This run uses the ASAP7 PDK with modified .lib files. The gates' delay, capacitance and power values were changed, so the results differ from those of the original ASAP7. The other PDK files (.lef, .gds, wire RC) are unchanged.

$ cat src/rtl/rl_sched_pkg.sv
// Shared types and constants for the range-limited LJ pair scheduler.
package rl_sched_pkg;

  // Latency of the RL_LJ_Evaluation_1st_Order force pipeline, in cycles.
  localparam int LJ_PIPE_LATENCY = 24;

  // Default particle index width (64 particles per cell).
  localparam int ADDR_W = 6;

  typedef enum logic [2:0] {
    IDLE      = 3'd0,
    LOAD_REF  = 3'd1,
    LATCH_REF = 3'd2,
    ISSUE     = 3'd3,
    NEXT_REF  = 3'd4,
    DRAIN     = 3'd5,
    DONE      = 3'd6
  } state_e;

  // Identity of one issued pair, carried alongside it through the pipeline.
  typedef struct packed {
    logic [ADDR_W-1:0] ref_id;
    logic [ADDR_W-1:0] nb_id;
  } tag_t;

endpackage

$ cat src/rtl/rl_pair_scheduler_if.sv
// Force-pipeline side of the pair scheduler: pair issue and tagged force return.
interface rl_pair_scheduler_if #(
  parameter int ADDR_WIDTH = 6,
  parameter int DATA_WIDTH = 128
);
  logic                  pipe_ivalid;
  logic [DATA_WIDTH-1:0] pipe_reference;
  logic [DATA_WIDTH-1:0] pipe_neighbor;
  logic                  pipe_ovalid;
  logic                  out_valid;
  logic [ADDR_WIDTH-1:0] out_ref_id;
  logic [ADDR_WIDTH-1:0] out_nb_id;

  // Scheduler side.
  modport master (
    output pipe_ivalid, pipe_reference, pipe_neighbor,
    output out_valid, out_ref_id, out_nb_id,
    input  pipe_ovalid
  );

  // Pipeline / force-consumer side.
  modport slave (
    input  pipe_ivalid, pipe_reference, pipe_neighbor,
    input  out_valid, out_ref_id, out_nb_id,
    output pipe_ovalid
  );
endinterface

$ cat src/rtl/rl_tag_fifo.sv
// Tag FIFO: holds the ids of in-flight pairs; head is visible without a pop.
module rl_tag_fifo
  import rl_sched_pkg::*;
#(
  parameter int WIDTH = 2 * ADDR_W,
  parameter int DEPTH = 32
) (
  input  logic             clk,
  input  logic             rst,
  input  logic             push,
  input  logic [WIDTH-1:0] wr_data,
  input  logic             pop,
  output logic [WIDTH-1:0] rd_data,
  output logic             full,
  output logic             empty
);
  localparam int AW = $clog2(DEPTH);
  localparam logic [AW:0] PTR_ONE = {{AW{1'b0}}, 1'b1};

  logic [WIDTH-1:0] mem_q [DEPTH];
  logic [AW:0]      wr_ptr_q, rd_ptr_q;

  // Extra pointer bit distinguishes full from empty when the indices match.
  assign empty   = (wr_ptr_q == rd_ptr_q);
  assign full    = (wr_ptr_q[AW] != rd_ptr_q[AW]) &&
                   (wr_ptr_q[AW-1:0] == rd_ptr_q[AW-1:0]);
  assign rd_data = mem_q[rd_ptr_q[AW-1:0]];

  // Pointer update; writes into a full FIFO and reads from an empty one are dropped.
  always_ff @(posedge clk or posedge rst) begin
    // NOTE: sequential state uses non-blocking assignments so every flop samples pre-edge values.
    if (rst) begin
      wr_ptr_q <= '0;
      rd_ptr_q <= '0;
    end else begin
      if (push && !full) wr_ptr_q <= wr_ptr_q + PTR_ONE;
      if (pop && !empty) rd_ptr_q <= rd_ptr_q + PTR_ONE;
    end
  end

  // Tag storage.
  always_ff @(posedge clk) begin
    // NOTE: storage has no reset; the pointers alone define which entries are valid.
    if (push && !full) mem_q[wr_ptr_q[AW-1:0]] <= wr_data;
  end

endmodule

$ cat src/rtl/rl_pair_scheduler.sv
// Pair scheduler: streams every valid (i, j) pair of a home/neighbour cell pair
// into the LJ force pipeline, tags it, and matches returning forces to ids.
module rl_pair_scheduler
  import rl_sched_pkg::*;
#(
  parameter int ADDR_WIDTH = ADDR_W,
  parameter int DATA_WIDTH = 128,
  parameter int TAG_DEPTH  = 32
) (
  input  logic                  clk,
  input  logic                  rst,
  input  logic                  start,
  input  logic [ADDR_WIDTH:0]   ref_count,
  input  logic [ADDR_WIDTH:0]   nb_count,
  input  logic                  same_cell,
  output logic                  busy,
  output logic                  done,
  output logic                  err,
  output logic [15:0]           pair_count,
  output logic [ADDR_WIDTH-1:0] ref_rd_addr,
  input  logic [DATA_WIDTH-1:0] ref_rd_data,
  output logic                  nb_rd_en,
  output logic [ADDR_WIDTH-1:0] nb_rd_addr,
  input  logic [DATA_WIDTH-1:0] nb_rd_data,
  rl_pair_scheduler_if.master   pif
);
  localparam int CW = ADDR_WIDTH + 1;
  localparam int OW = $clog2(TAG_DEPTH) + 1;
  localparam int TW = 2 * ADDR_WIDTH;

  state_e                state_q, state_d;
  logic [CW-1:0]         i_q, i_d, j_q, j_d, i_inc, j_inc;
  logic [CW-1:0]         ref_cnt_q, nb_cnt_q;
  logic                  same_q;
  logic [DATA_WIDTH-1:0] ref_reg_q;
  logic                  rd_pend_q;
  logic [TW-1:0]         rd_tag_q, head;
  logic [OW-1:0]         outstanding_q;
  logic [15:0]           pair_count_q;
  logic                  err_q;
  logic                  load_cfg, load_ref, skip, credit_ok;
  logic                  push, pop, fifo_full, fifo_empty;

  assign i_inc     = i_q + CW'(1);
  assign j_inc     = j_q + CW'(1);
  assign skip      = same_q && (j_q == i_q);
  // A read already in flight to the pipeline input holds a credit too.
  assign credit_ok = (outstanding_q + OW'(rd_pend_q)) < OW'(TAG_DEPTH);
  assign push      = rd_pend_q && !fifo_full;
  assign pop       = pif.pipe_ovalid && !fifo_empty;

  // Next-state logic for the row/column walk.
  always_comb begin
    // NOTE: every output of this block gets a default first, so no latch is inferred.
    state_d  = state_q;
    i_d      = i_q;
    j_d      = j_q;
    nb_rd_en = 1'b0;
    load_cfg = 1'b0;
    load_ref = 1'b0;
    case (state_q)
      IDLE: begin
        if (start) begin
          load_cfg = 1'b1;
          i_d      = '0;
          state_d  = (ref_count == '0 || nb_count == '0) ? DONE : LOAD_REF;
        end
      end
      LOAD_REF:  state_d = LATCH_REF;
      LATCH_REF: begin
        load_ref = 1'b1;
        j_d      = '0;
        state_d  = ISSUE;
      end
      ISSUE: begin
        if (skip || credit_ok) begin
          nb_rd_en = !skip;
          j_d      = j_inc;
          if (j_inc == nb_cnt_q) state_d = NEXT_REF;
        end
      end
      NEXT_REF: begin
        i_d     = i_inc;
        state_d = (i_inc == ref_cnt_q) ? DRAIN : LOAD_REF;
      end
      DRAIN:   if (outstanding_q == '0 && !rd_pend_q) state_d = DONE;
      DONE:    state_d = IDLE;
      default: state_d = IDLE;
    endcase
  end

  // Run state, captured configuration, issue stage and in-flight bookkeeping.
  always_ff @(posedge clk or posedge rst) begin
    if (rst) begin
      state_q       <= IDLE;
      i_q           <= '0;
      j_q           <= '0;
      ref_cnt_q     <= '0;
      nb_cnt_q      <= '0;
      same_q        <= 1'b0;
      ref_reg_q     <= '0;
      rd_pend_q     <= 1'b0;
      rd_tag_q      <= '0;
      outstanding_q <= '0;
      pair_count_q  <= '0;
      err_q         <= 1'b0;
    end else begin
      state_q   <= state_d;
      i_q       <= i_d;
      j_q       <= j_d;
      rd_pend_q <= nb_rd_en;
      if (nb_rd_en) rd_tag_q <= {i_q[ADDR_WIDTH-1:0], j_q[ADDR_WIDTH-1:0]};
      if (load_cfg) begin
        ref_cnt_q <= ref_count;
        nb_cnt_q  <= nb_count;
        same_q    <= same_cell;
      end
      // ref_reg holds through NEXT_REF so the row's last pair still sees its reference.
      if (load_ref) ref_reg_q <= ref_rd_data;
      if (load_cfg)       pair_count_q <= '0;
      else if (rd_pend_q) pair_count_q <= pair_count_q + 16'd1;
      case ({push, pop})
        2'b10:   outstanding_q <= outstanding_q + OW'(1);
        2'b01:   outstanding_q <= outstanding_q - OW'(1);
        default: outstanding_q <= outstanding_q;
      endcase
      if (pif.pipe_ovalid && fifo_empty) err_q <= 1'b1;
    end
  end

  rl_tag_fifo #(
    .WIDTH (TW),
    .DEPTH (TAG_DEPTH)
  ) u_tag_fifo (
    .clk     (clk),
    .rst     (rst),
    .push    (push),
    .wr_data (rd_tag_q),
    .pop     (pop),
    .rd_data (head),
    .full    (fifo_full),
    .empty   (fifo_empty)
  );

  assign busy        = (state_q != IDLE);
  assign done        = (state_q == DONE);
  assign err         = err_q;
  assign pair_count  = pair_count_q;
  assign ref_rd_addr = i_q[ADDR_WIDTH-1:0];
  assign nb_rd_addr  = j_q[ADDR_WIDTH-1:0];

  assign pif.pipe_ivalid    = rd_pend_q;
  assign pif.pipe_reference = ref_reg_q;
  assign pif.pipe_neighbor  = rd_pend_q ? nb_rd_data : '0;
  assign pif.out_valid      = pif.pipe_ovalid;
  // Ids stay zero unless a real tag is popped this cycle.
  assign pif.out_ref_id     = pop ? head[TW-1:ADDR_WIDTH] : '0;
  assign pif.out_nb_id      = pop ? head[ADDR_WIDTH-1:0]  : '0;

endmodule
$ cat src/flat_wrapper.sv
// flat-port wrapper written by rule: the top's interface ports become plain ports
module rl_pair_scheduler_flat import rl_sched_pkg::*;
#(
  parameter int ADDR_WIDTH = ADDR_W,
  parameter int DATA_WIDTH = 128,
  parameter int TAG_DEPTH  = 32
)
  (clk, rst, start, ref_count, nb_count, same_cell, busy, done, err, pair_count, ref_rd_addr, ref_rd_data, nb_rd_en, nb_rd_addr, nb_rd_data, pif_pipe_ivalid, pif_pipe_reference, pif_pipe_neighbor, pif_out_valid, pif_out_ref_id, pif_out_nb_id, pif_pipe_ovalid);
  rl_pair_scheduler_if #(.ADDR_WIDTH(ADDR_WIDTH), .DATA_WIDTH(DATA_WIDTH)) pif_i ();
  input  logic clk;
  input  logic rst;
  input  logic start;
  input  logic [ADDR_WIDTH:0] ref_count;
  input  logic [ADDR_WIDTH:0] nb_count;
  input  logic same_cell;
  output logic busy;
  output logic done;
  output logic err;
  output logic [15:0] pair_count;
  output logic [ADDR_WIDTH-1:0] ref_rd_addr;
  input  logic [DATA_WIDTH-1:0] ref_rd_data;
  output logic nb_rd_en;
  output logic [ADDR_WIDTH-1:0] nb_rd_addr;
  input  logic [DATA_WIDTH-1:0] nb_rd_data;
  output wire logic [$bits(pif_i.pipe_ivalid)-1:0] pif_pipe_ivalid;
  output wire logic [$bits(pif_i.pipe_reference)-1:0] pif_pipe_reference;
  output wire logic [$bits(pif_i.pipe_neighbor)-1:0] pif_pipe_neighbor;
  output wire logic [$bits(pif_i.out_valid)-1:0] pif_out_valid;
  output wire logic [$bits(pif_i.out_ref_id)-1:0] pif_out_ref_id;
  output wire logic [$bits(pif_i.out_nb_id)-1:0] pif_out_nb_id;
  input wire logic [$bits(pif_i.pipe_ovalid)-1:0] pif_pipe_ovalid;
  assign pif_pipe_ivalid = pif_i.pipe_ivalid;
  assign pif_pipe_reference = pif_i.pipe_reference;
  assign pif_pipe_neighbor = pif_i.pipe_neighbor;
  assign pif_out_valid = pif_i.out_valid;
  assign pif_out_ref_id = pif_i.out_ref_id;
  assign pif_out_nb_id = pif_i.out_nb_id;
  assign pif_i.pipe_ovalid = pif_pipe_ovalid;
  rl_pair_scheduler #(.ADDR_WIDTH(ADDR_WIDTH), .DATA_WIDTH(DATA_WIDTH), .TAG_DEPTH(TAG_DEPTH)) u_core (.clk(clk), .rst(rst), .start(start), .ref_count(ref_count), .nb_count(nb_count), .same_cell(same_cell), .busy(busy), .done(done), .err(err), .pair_count(pair_count), .ref_rd_addr(ref_rd_addr), .ref_rd_data(ref_rd_data), .nb_rd_en(nb_rd_en), .nb_rd_addr(nb_rd_addr), .nb_rd_data(nb_rd_data), .pif(pif_i));
endmodule
$ cat config.mk
export PLATFORM = asap7
export DESIGN_NAME = rl_pair_scheduler_flat
export DESIGN_NICKNAME = d
export VERILOG_FILES = /design/src/rtl/rl_sched_pkg.sv /design/src/rtl/rl_pair_scheduler_if.sv /design/src/rtl/rl_tag_fifo.sv /design/src/rtl/rl_pair_scheduler.sv /design/src/flat_wrapper.sv
export SDC_FILE = /design/constraint.sdc
export NUM_CORES = 1
export LEC_CHECK = 0
export BUFFER_PORTS_ARGS = -buffer_cell BUFx2_ASAP7_75t_R
export CAP_MARGIN = 20
export CELL_PAD_IN_SITES_DETAIL_PLACEMENT = 1
export CELL_PAD_IN_SITES_GLOBAL_PLACEMENT = 2
export CORE_ASPECT_RATIO = 0.75
export CORE_MARGIN = 0.75
export CORE_UTILIZATION = 40
export CORNER = TC
export DETAILED_ROUTE_END_ITERATION = 10
export PLACE_DENSITY = 0.95
export SYNTH_ARGS = -nofsm -noshare
export SYNTH_HDL_FRONTEND = slang
export SYNTH_SLANG_ARGS = --single-unit
export TC_NLDM_LIB_FILES = /design/modified/asap7sc7p5t_AO_RVT_TT_nldm_211120.lib /design/modified/asap7sc7p5t_INVBUF_RVT_TT_nldm_220122.lib /design/modified/asap7sc7p5t_OA_RVT_TT_nldm_211120.lib /design/modified/asap7sc7p5t_SIMPLE_RVT_TT_nldm_211120.lib /design/modified/asap7sc7p5t_SEQ_RVT_TT_nldm_220123.lib
$ cat constraint.sdc
# times in ps, capacitances in fF
create_clock -name clk -period 1020 [get_ports clk]
set_clock_uncertainty 20 [all_clocks]
set_input_delay 204 -clock clk [delete_from_list [all_inputs] [get_ports clk]]
set_output_delay 204 -clock clk [all_outputs]
set_load 5 [all_outputs]
$ cat asap7_excerpts/config.mk
# Some lines of asap7/config.mk
# A value set with ?= is a default, which the design's own settings replace.
export DONT_USE_CELLS          = *x1p*_ASAP7* *xp*_ASAP7*
export DONT_USE_CELLS          += SDF* ICG*
export IO_PLACER_H             ?= M4
export IO_PLACER_V             ?= M5
export PLACE_DENSITY ?= 0.60
export MIN_ROUTING_LAYER       ?= M2
export MIN_CLK_ROUTING_LAYER   ?= M4
export MAX_ROUTING_LAYER       ?= M7
$ cat asap7_excerpts/tech.lef
# Some lines of asap7/lef/asap7_tech_1x_201209.lef
LAYER M1
  TYPE ROUTING ;
  DIRECTION VERTICAL ;
  PITCH 0.036 ;
  WIDTH 0.018 ;
END M1
LAYER M2
  TYPE ROUTING ;
  DIRECTION HORIZONTAL ;
  WIDTH 0.018 ;
  PITCH 0.045 0.036 ;
END M2
LAYER M3
  TYPE ROUTING ;
  DIRECTION VERTICAL ;
  PITCH 0.036 ;
  WIDTH 0.018 ;
END M3
LAYER M4
  TYPE ROUTING ;
  DIRECTION HORIZONTAL ;
  PITCH 0.048 ;
  WIDTH 0.024 ;
END M4
LAYER M5
  TYPE ROUTING ;
  DIRECTION VERTICAL ;
  PITCH 0.048 ;
  WIDTH 0.024 ;
END M5
LAYER M6
  TYPE ROUTING ;
  DIRECTION HORIZONTAL ;
  PITCH 0.064 ;
  WIDTH 0.032 ;
END M6
LAYER M7
  TYPE ROUTING ;
  DIRECTION VERTICAL ;
  PITCH 0.064 ;
  WIDTH 0.032 ;
  TYPE ROUTING ;
  DIRECTION VERTICAL ;
END M7
# Some lines of asap7/lef/asap7sc7p5t_28_R_1x_220121a.lef
SITE asap7sc7p5t
  CLASS CORE ;
  SIZE 0.054 BY 0.270 ;
END asap7sc7p5t
$ cat asap7_excerpts/setRC.tcl
# Some lines of asap7/setRC.tcl
# kohm/um and fF/um, for estimates until the routed wires are extracted.
set_layer_rc -layer M2 -resistance 4.62311E-02 -capacitance 1.84542E-01
set_layer_rc -layer M3 -resistance 3.63251E-02 -capacitance 1.53955E-01
set_layer_rc -layer M4 -resistance 2.03083E-02 -capacitance 1.89434E-01
set_layer_rc -layer M5 -resistance 1.93005E-02 -capacitance 1.71593E-01
set_layer_rc -layer M6 -resistance 1.18619E-02 -capacitance 1.76146E-01
set_layer_rc -layer M7 -resistance 1.25311E-02 -capacitance 1.47030E-01
set_wire_rc -signal -resistance 3.23151E-02 -capacitance 1.73323E-01
set_wire_rc -clock -resistance 5.13971E-02 -capacitance 1.44549E-01
$ cat asap7_excerpts/modified/cells.lib
/* modified .lib: these are not the original PDK's values */
/* Excerpt of the modified library that the flow read. Cells: for some kinds of gate, the type with
   the most total area after synthesis. It also covers part of the worst setup path after synthesis.
   Delay tables are given for some arcs of that path, cut to the rows and columns near its slews and
   loads. The other tables are samples, cut to their first index points. All files have the units
   and conditions of the first. Everything else is left out. */
/* /design/modified/asap7sc7p5t_AO_RVT_TT_nldm_211120.lib (modified) */
library (asap7sc7p5t_AO_RVT_TT_nldm_211120) {
  delay_model : table_lookup;
  capacitive_load_unit (1,ff);
  leakage_power_unit : "1pW";
  time_unit : "1ps";
  voltage_unit : "1V";
  nom_voltage : 0.7;
  lu_table_template (delay_template_7x7_x1) {
    variable_1 : input_net_transition;
    variable_2 : total_output_net_capacitance;
  }
  power_lut_template (power_template_7x7_x1) {
    variable_1 : input_transition_time;
    variable_2 : total_output_net_capacitance;
  }
  cell (AOI21x1_ASAP7_75t_R) {
    area : 0.11664;
    leakage_power () {
      value : 92.6801;
    }
    pin (Y) {
      direction : output;
      function : "(!A1 * !B) + (!A2 * !B)";
      timing () {
        related_pin : "A1";
        timing_sense : negative_unate;
        timing_type : combinational;
        cell_rise (delay_template_7x7_x1) {
          index_1 ("5, 10, 20");
          index_2 ("0.36, 0.72, 1.44");
          values ( \
            "5.26335, 6.24767, 8.13901", \
            "6.06675, 7.04173, 8.94438", \
            "7.26547, 8.43917, 10.5535" \
          );
        }
      }
      internal_power () {
        related_pin : "B";
        when : "(!A1 * !A2)";
        rise_power (power_template_7x7_x1) {
          index_1 ("5, 10, 20");
          index_2 ("0.36, 0.72");
          values ( \
            "0.322144, 0.327157", \
            "0.314848, 0.321083", \
            "0.314516, 0.314438" \
          );
        }
      }
    }
    pin (A1) {
      direction : input;
      capacitance : 1.1459;
    }
    pin (A2) {
      direction : input;
      capacitance : 0.992188;
    }
    pin (B) {
      direction : input;
      capacitance : 1.1684;
    }
  }
}
/* /design/modified/asap7sc7p5t_INVBUF_RVT_TT_nldm_220122.lib (modified) */
library (asap7sc7p5t_INVBUF_RVT_TT_nldm_211120) {
  lu_table_template (delay_template_7x7_x1) {
    variable_1 : input_net_transition;
    variable_2 : total_output_net_capacitance;
  }
  cell (BUFx2_ASAP7_75t_R) {
    area : 0.0729;
    leakage_power () {
      value : 91.4054;
    }
    pin (Y) {
      direction : output;
      function : "A";
      timing () {
        related_pin : "A";
        timing_sense : positive_unate;
        timing_type : combinational;
        cell_rise (delay_template_7x7_x1) {
          index_1 ("5, 10, 20");
          index_2 ("1.44, 2.88, 5.76");
          values ( \
            "9.76929, 11.682, 15.1287", \
            "10.7948, 12.6673, 16.1771", \
            "12.6584, 14.5435, 17.975" \
          );
        }
      }
    }
    pin (A) {
      direction : input;
      capacitance : 0.577021;
    }
  }
  cell (INVx1_ASAP7_75t_R) {
    area : 0.04374;
    leakage_power () {
      value : 41.9502;
    }
    pin (Y) {
      direction : output;
      function : "!A";
      timing () {
        related_pin : "A";
        timing_sense : negative_unate;
        timing_type : combinational;
        cell_rise (delay_template_7x7_x1) {
          index_1 ("5, 10, 20");
          index_2 ("0.72, 1.44, 2.88");
          values ( \
            "3.72986, 5.31428, 8.41077", \
            "4.69765, 6.27259, 9.34897", \
            "6.26033, 8.24504, 11.4289" \
          );
        }
      }
    }
    pin (A) {
      direction : input;
      capacitance : 0.526939;
    }
  }
}
/* /design/modified/asap7sc7p5t_OA_RVT_TT_nldm_211120.lib (modified) */
library (asap7sc7p5t_OA_RVT_TT_nldm_211120) {
  lu_table_template (delay_template_7x7_x1) {
    variable_1 : input_net_transition;
    variable_2 : total_output_net_capacitance;
  }
  cell (OA211x2_ASAP7_75t_R) {
    area : 0.11664;
    leakage_power () {
      value : 137.848;
    }
    pin (Y) {
      direction : output;
      function : "(A1 * B * C) + (A2 * B * C)";
      timing () {
        related_pin : "A1";
        timing_sense : positive_unate;
        timing_type : combinational;
        cell_rise (delay_template_7x7_x1) {
          index_1 ("5, 10, 20");
          index_2 ("1.44, 2.88");
          values ( \
            "16.932, 19.6266", \
            "17.8389, 20.5369", \
            "19.8309, 22.5192" \
          );
        }
      }
    }
    pin (A1) {
      direction : input;
      capacitance : 0.414878;
    }
    pin (A2) {
      direction : input;
      capacitance : 0.439372;
    }
    pin (B) {
      direction : input;
      capacitance : 0.33474;
    }
    pin (C) {
      direction : input;
      capacitance : 0.343786;
    }
  }
}
/* /design/modified/asap7sc7p5t_SIMPLE_RVT_TT_nldm_211120.lib (modified) */
library (asap7sc7p5t_SIMPLE_RVT_TT_nldm_211120) {
  lu_table_template (delay_template_7x7_x1) {
    variable_1 : input_net_transition;
    variable_2 : total_output_net_capacitance;
  }
  power_lut_template (power_template_7x7_x1) {
    variable_1 : input_transition_time;
    variable_2 : total_output_net_capacitance;
  }
  cell (AND2x2_ASAP7_75t_R) {
    area : 0.08748;
    leakage_power () {
      value : 118.331;
    }
    pin (Y) {
      direction : output;
      function : "(A * B)";
      timing () {
        related_pin : "A";
        timing_sense : positive_unate;
        timing_type : combinational;
        cell_rise (delay_template_7x7_x1) {
          index_1 ("5, 10");
          index_2 ("1.44, 2.88");
          values ( \
            "10.5957, 12.5495", \
            "11.2561, 13.2041" \
          );
        }
      }
      internal_power () {
        related_pin : "B";
        rise_power (power_template_7x7_x1) {
          index_1 ("5, 10");
          index_2 ("1.44, 2.88, 5.76");
          values ( \
            "0.189105, 0.197666, 0.206432", \
            "0.185452, 0.193919, 0.202887" \
          );
        }
      }
    }
    pin (A) {
      direction : input;
      capacitance : 0.45916;
    }
    pin (B) {
      direction : input;
      capacitance : 0.500006;
    }
  }
  cell (AND5x1_ASAP7_75t_R) {
    area : 0.11664;
    pin (Y) {
      direction : output;
      function : "(A * B * C * D * E)";
      timing () {
        related_pin : "A";
        timing_sense : positive_unate;
        timing_type : combinational;
        cell_rise (delay_template_7x7_x1) {
          index_1 ("10, 20");
          index_2 ("5.76, 11.52");
          values ( \
            "30.3339, 43.0337", \
            "31.5801, 44.2979" \
          );
        }
      }
    }
    pin (A) {
      direction : input;
      capacitance : 0.489681;
    }
    pin (B) {
      direction : input;
      capacitance : 0.444279;
    }
    pin (C) {
      direction : input;
      capacitance : 0.443397;
    }
    pin (D) {
      direction : input;
      capacitance : 0.444764;
    }
    pin (E) {
      direction : input;
      capacitance : 0.479773;
    }
  }
  cell (FAx1_ASAP7_75t_R) {
    area : 0.20412;
    leakage_power () {
      value : 133.679;
    }
    pin (CON) {
      direction : output;
      function : "(!A * !B) + (!A * !CI) + (!B * !CI)";
      timing () {
        related_pin : "A";
        timing_sense : negative_unate;
        timing_type : combinational;
        cell_rise (delay_template_7x7_x1) {
          index_1 ("5, 10, 20");
          index_2 ("0.72, 1.44");
          values ( \
            "11.6576, 15.0773", \
            "12.6286, 16.081", \
            "14.3662, 17.8142" \
          );
        }
      }
    }
    pin (SN) {
      direction : output;
      function : "(A * B * !CI) + (A * !B * CI) + (!A * B * CI) + (!A * !B * !CI)";
    }
    pin (A) {
      direction : input;
      capacitance : 1.6808;
    }
    pin (B) {
      direction : input;
      capacitance : 1.83697;
    }
    pin (CI) {
      direction : input;
      capacitance : 1.3749;
    }
  }
  cell (NAND2x1_ASAP7_75t_R) {
    area : 0.08748;
    leakage_power () {
      value : 53.8289;
    }
    pin (Y) {
      direction : output;
      function : "(!A) + (!B)";
      timing () {
        related_pin : "A";
        timing_sense : negative_unate;
        timing_type : combinational;
        cell_rise (delay_template_7x7_x1) {
          index_1 ("5, 10");
          index_2 ("0.72, 1.44, 2.88");
          values ( \
            "6.4338, 8.27161, 11.8561", \
            "7.49735, 9.39548, 12.968" \
          );
        }
      }
    }
    pin (A) {
      direction : input;
      capacitance : 0.81195;
    }
    pin (B) {
      direction : input;
      capacitance : 0.812071;
    }
  }
  cell (NOR2x1_ASAP7_75t_R) {
    area : 0.08748;
    leakage_power () {
      value : 61.5471;
    }
    pin (Y) {
      direction : output;
      function : "(!A * !B)";
      timing () {
        related_pin : "A";
        timing_sense : negative_unate;
        timing_type : combinational;
        cell_rise (delay_template_7x7_x1) {
          index_1 ("5, 10, 20");
          index_2 ("0.72, 1.44");
          values ( \
            "5.12787, 6.67802", \
            "5.95863, 7.52101", \
            "7.27763, 9.01616" \
          );
        }
      }
    }
    pin (A) {
      direction : input;
      capacitance : 0.821115;
    }
    pin (B) {
      direction : input;
      capacitance : 0.834088;
    }
  }
  cell (OR3x1_ASAP7_75t_R) {
    area : 0.08748;
    leakage_power () {
      value : 56.3083;
    }
    pin (Y) {
      direction : output;
      function : "(A) + (B) + (C)";
      timing () {
        related_pin : "A";
        timing_sense : positive_unate;
        timing_type : combinational;
        cell_rise (delay_template_7x7_x1) {
          index_1 ("5, 10, 20");
          index_2 ("0.72, 1.44, 2.88");
          values ( \
            "9.0472, 11.1282, 15.0829", \
            "10.1867, 12.2637, 16.2247", \
            "12.1417, 14.2238, 18.189" \
          );
        }
      }
    }
    pin (A) {
      direction : input;
      capacitance : 0.520528;
    }
    pin (B) {
      direction : input;
      capacitance : 0.486695;
    }
    pin (C) {
      direction : input;
      capacitance : 0.486946;
    }
  }
  cell (TIEHIx1_ASAP7_75t_R) {
    area : 0.04374;
    leakage_power () {
      value : 0.438416;
    }
    pin (H) {
      direction : output;
      function : "1";
    }
  }
  cell (XNOR2x2_ASAP7_75t_R) {
    area : 0.16038;
    leakage_power () {
      value : 132.461;
    }
    pin (Y) {
      direction : output;
      function : "(A * B) + (!A * !B)";
      timing () {
        related_pin : "A";
        timing_sense : positive_unate;
        timing_type : combinational;
        when : "B";
        cell_rise (delay_template_7x7_x1) {
          index_1 ("5, 10");
          index_2 ("1.44, 2.88");
          values ( \
            "21.4503, 25.0704", \
            "22.5813, 26.2009" \
          );
        }
      }
    }
    pin (A) {
      direction : input;
      capacitance : 0.787851;
    }
    pin (B) {
      direction : input;
      capacitance : 0.761682;
    }
  }
}
/* /design/modified/asap7sc7p5t_SEQ_RVT_TT_nldm_220123.lib (modified) */
library (asap7sc7p5t_SEQ_RVT_TT_nldm_220123) {
  lu_table_template (delay_template_7x7) {
    variable_1 : input_net_transition;
    variable_2 : total_output_net_capacitance;
  }
  power_lut_template (passive_power_template_7x1) {
    variable_1 : input_transition_time;
  }
  cell (DFFHQNx1_ASAP7_75t_R) {
    area : 0.2916;
    leakage_power () {
      value : 220.548;
    }
    pin (QN) {
      direction : output;
      function : "IQN";
      timing () {
        related_pin : "CLK";
        timing_sense : non_unate;
        timing_type : rising_edge;
        cell_rise (delay_template_7x7) {
          index_1 ("5, 10");
          index_2 ("0.72, 1.44, 2.88");
          values ( \
            "27.6625, 30.5375, 35.22", \
            "28.6807, 31.5589, 36.2424" \
          );
        }
      }
    }
    pin (CLK) {
      direction : input;
      capacitance : 0.455747;
      internal_power () {
        when : "(!D * !QN)";
        fall_power (passive_power_template_7x1) {
          index_1 ("5, 10, 20");
          values ( \
            "1.09603, 1.08947, 1.07821" \
          );
        }
      }
    }
    pin (D) {
      direction : input;
      capacitance : 0.536469;
    }
    ff (IQN,IQNN) {
      clocked_on : "CLK";
      next_state : "!D";
    }
  }
}
Results with the modified .lib:
The excerpt's cells in the synthesized netlist
Cells by type
  DFFHQNx1: count 384, area 111.974 um^2
  AND2x2: count 525, area 45.927 um^2
  AOI21x1: count 389, area 45.373 um^2
  NAND2x1: count 350, area 30.618 um^2
  OA211x2: count 181, area 21.112 um^2
  BUFx2: count 277, area 20.193 um^2
  INVx1: count 353, area 15.440 um^2
  OR3x1: count 114, area 9.973 um^2
  XNOR2x2: count 29, area 4.651 um^2
  NOR2x1: count 41, area 3.587 um^2
  AND5x1: count 11, area 1.283 um^2
  FAx1: count 1, area 0.204 um^2
  TIEHIx1: count 1, area 0.044 um^2
  types not in the excerpt (23): count 657, area 124.834 um^2
  total: count 3313, area 435.213 um^2

Cell delays on the worst setup path before layout
Ideal clock, no wire load.
Launch
  kind: input to output
  input arrival: 204.0 ps
Arcs
  AND2x2: arc A -> Y, transitions rise -> rise, input transition 0.0 ps, load capacitance 1.83 fF, cell delay 10.5 ps
  BUFx2: arc A -> Y, transitions rise -> rise, input transition 7.3 ps, load capacitance 4.88 fF, cell delay 14.5 ps
  AND5x1: arc A -> Y, transitions rise -> rise, input transition 14.3 ps, load capacitance 5.00 fF, cell delay 29.2 ps
End of the path
  arrival time: 258.2 ps
  required time: 796.0 ps
  slack: 537.8 ps

Results with the modified .lib:
==> reports/summary.txt <==
status: finished clean
top area cells in the synthesized netlist: DFFHQNx1 (26%), DFFASRHQNx1 (18%), AND2x2 (11%), AOI21x1 (10%), NAND2x1 (7.0%)
vias in the first global route: 28821
share of layout cells above drive strength 1: 41.4%
clock power share: 17.8%
P_int: 2850 µW
PD cells: 8100 nW/µm²
xor-xnor portion of the synthesized cell area: 1.77%
vias per cell: 7.58
peak fanout along the critical path: 118
CP cell instances: BUFx10 -> BUFx24 -> XOR2x2 -> AO221x1 -> OR4x1 -> AND2x2 -> OA21x2 -> BUFx2
largest family of logic cells by synthesized area: simple AND/OR/NAND/NOR gates
# diodes: 0
Clock H-tree levels: 1
Total Power: 4000 µW
fin crit period: 620 ps
clock edge transition at the registers on the reported setup and hold paths: 13 ps
Area Overhead vs Synth: 13.4%
Placement Setup Slack: 503 ps
hold_ws: 9.53 ps
sw frac: 28.7%
largest stage delay on the critical path: 67 ps
CP max-delay cell: XOR2x2
Slew Viols, Final: 0
GRT overflow: 0
Yosys warning total: 1
fin crit share: 60.8%
Num CTS Buffers: 30
complex-gate fraction of the synthesized area: 22.2%
Seq/Total Area, Yosys: 43.8%
Yosys top cell area share: 25.7%
simple-gate share of the synthesized area: 23.9%
remaining antenna violation count: 0
CP Capture Type: output port
Rel. slew slack: 12.6%
Syn Inst Count: 3313
RSZ-0062 raised after global routing: no
DIE WIDTH: 39.6 µm
CTS Root Cell: BUFx8
max-cap violation count: 0
chip height: 30.1 µm
Final HPWL DP: 8190 µm
Sink Count: 592
RePlAce Congestion: 0.621
Port Buffers: 576
CP Launch Type: register
largest net degree at the start of global routing: 362
Post-synth top flop: DFFHQNx1
Post-Syn Area: 435 µm²
peak supply drop: 3.13 mV
area of the die: 1190 µm²
Setup TNS Final: 0 ps
worst-margin pin slew: 280 ps
sequential share of power: 43.6%
Max Root-Sink Buffers: 3
clock latency on the worst-skew pair: 64 ps
worst setup margin: 400 ps
Unique masters post-synth: 36
combinational cell fraction of total power: 38.6%
Psw: 1150 µW
kind of critical path: reg -> out
worst min path class: reg -> reg
ys async rst share: 35.1%
hold buffer count at cts: 0
post-synthesis register bit count: 592
gr usage total: 11.3%
DR iter-0 viols: 816
DRC violations left: 0
Starting Density: 40.3%
Adder-Cell Fraction of Synth Area: 0.0469%
global-route wire length before repair: 16900 µm
Vias: 31573
cell taking the most area after synthesis: DFFHQNx1
Final Hold Viols: 0
nets@finish: 4152
final setup vio count: 0
Lkg Pwr: 0.351 µW
fmax: 1610 MHz
router iterations before antenna repair: 4
drt wl/cell: 2.78 µm
# resized after CTS: 0
Avg Inst Size Synth: 0.131 µm²
CTS tree: built
core region area: 1080 µm²
WP data arrival: 396 ps
critical path required time: 796 ps
row count: 105
Ports: 577
Post-CTS Setup Bufs: 0
Post-Route WL: 11600 µm
==> registers in the layout, indices dropped and copies added, names as in the netlist <==
register                    cells
u_core.pair_count              16
u_core.u_tag_fifo.rd_ptr_q      6
u_core.outstanding_q            6
u_core.u_tag_fifo.wr_ptr_q      6
u_core.state_q                  3
u_core.err                      1
u_core.i_q                      7
u_core.nb_cnt_q                 7
u_core.pif.pipe_reference     128
u_core.rd_tag_q                12
u_core.u_tag_fifo.mem_q       384
u_core.ref_cnt_q                7
u_core.j_q                      7
u_core.same_q                   1
u_core.pif.pipe_ivalid          1
==> worst max-delay path: cells and delay by family (launching register included) <==
kind	cells	cell delay [ps]
xor gates and xnor gates	1	67
AOI/OAI and AO/OA	2	37
buffers and inverters	3	58
and+or+nand+nor	2	51
DFF	1	39
==> metrics by stage <==
step	cell area [µm²]	cells	util, %
global route	494	4163	45.7
global placement	476	4102	44.1
CTS	492	4159	45.6
finish	494	4163	45.7
detailed placement	476	4103	44.1
floorplan	444	3520	-
==> worst paths after layout <==
check / end / depth (start not counted) / from / slack (ps)
setup reg to reg: u_core.outstanding_q[4] / 11 / u_core.u_tag_fifo.rd_ptr_q[0] / 553
max in group asynchronous: u_core.ref_cnt_q[2] / 4 / rst / 729
hold reg to reg: u_core.u_tag_fifo.mem_q[27][8] / 1 / u_core.u_tag_fifo.mem_q[27][8] / 10
setup / recovery: pif_out_nb_id[1] / 8 / u_core.u_tag_fifo.rd_ptr_q[0] / 400
min in group asynchronous: u_core.pif.pipe_reference[61] / 2 / rst / 137
hold / removal: u_core.u_tag_fifo.mem_q[27][8] / 1 / u_core.u_tag_fifo.mem_q[27][8] / 10
==> cells in the mapped netlist (2+ instances only) <==
library cell,n
DFFHQNx1,384
AO32x1,2
AOI21x1,389
OR2x2,24
NOR2x1,41
AND5x1,11
AO21x1,86
OA211x2,181
OR3x1,114
AO33x2,2
OA21x2,173
OR5x1,4
OA33x2,2
AND2x2,525
OAI21x1,16
XNOR2x2,29
XOR2x2,18
INVx1,353
OR4x1,45
AOI221x1,4
AND4x1,7
AND3x1,53
NAND2x1,350
DFFASRHQNx1,208
AO22x1,4
BUFx2,277
AO221x1,2
==> cell usage in the layout (no fill, tap or decap), types with 45 or more instances in the layout <==
| master | n |
|---|---|
| BUFx2 | 576 |
| AND2x2 | 525 |
| AOI21x1 | 389 |
| DFFHQNx1 | 384 |
| INVx1 | 351 |
| NAND2x1 | 350 |
| DFFASRHQNx1 | 208 |
| TIEHIx1 | 208 |
| OA211x2 | 181 |
| OA21x2 | 173 |
| OR3x1 | 114 |
| AO21x1 | 86 |
| AND3x1 | 53 |
| OR4x1 | 45 |
==> cell families (layout without fill, tap and decap cells) <==
| group | count (synthesis) | count (layout) |
|---|---|---|
| AOI/OAI and AO/OA | 864 | 864 |
| adders and majority gates | 1 | 1 |
| and+or+nand+nor | 1176 | 1176 |
| buffers and inverters | 631 | 1011 |
| xor gates and xnor gates | 48 | 48 |
| DFF | 592 | 592 |
| other | 1 | 208 |
==> metal layers <==
| layer | wire (µm) | GRT usage [%] | part of all wire [%] |
|---|---|---|---|
| M7 | 0 | 0 | 0 |
| M6 | 10 | 0.0999 | 0.086 |
| M5 | 760 | 3.80 | 6.6 |
| M4 | 1250 | 3.57 | 11 |
| M3 | 4940 | 20.1 | 43 |
| M2 | 4620 | 28.4 | 40 |
==> area by class of cell <==
cell class | instances | area [µm²]
Sequential cell | 592 | 191
Timing Repair Buffer | 602 | 46.3
Inverter | 353 | 15.5
Fill cell | 6965 | 586
Multi-Input combinational cell | 2089 | 209
Tie cell | 208 | 9.10
Clock buffer | 38 | 11.0
Tap cell | 263 | 7.67
Clock inverter | 18 | 4.64
==> power by group through the flow <==
stage	combinational (µW)	sequential [µW]	clock, µW
floorplan	1280	1730	0
global placement	1500	1770	0
detailed placement	1510	1770	0
CTS	1510	1750	715
global route	1600	1750	734
finish	1540	1740	711
Power figures use the tool's default switching activity.
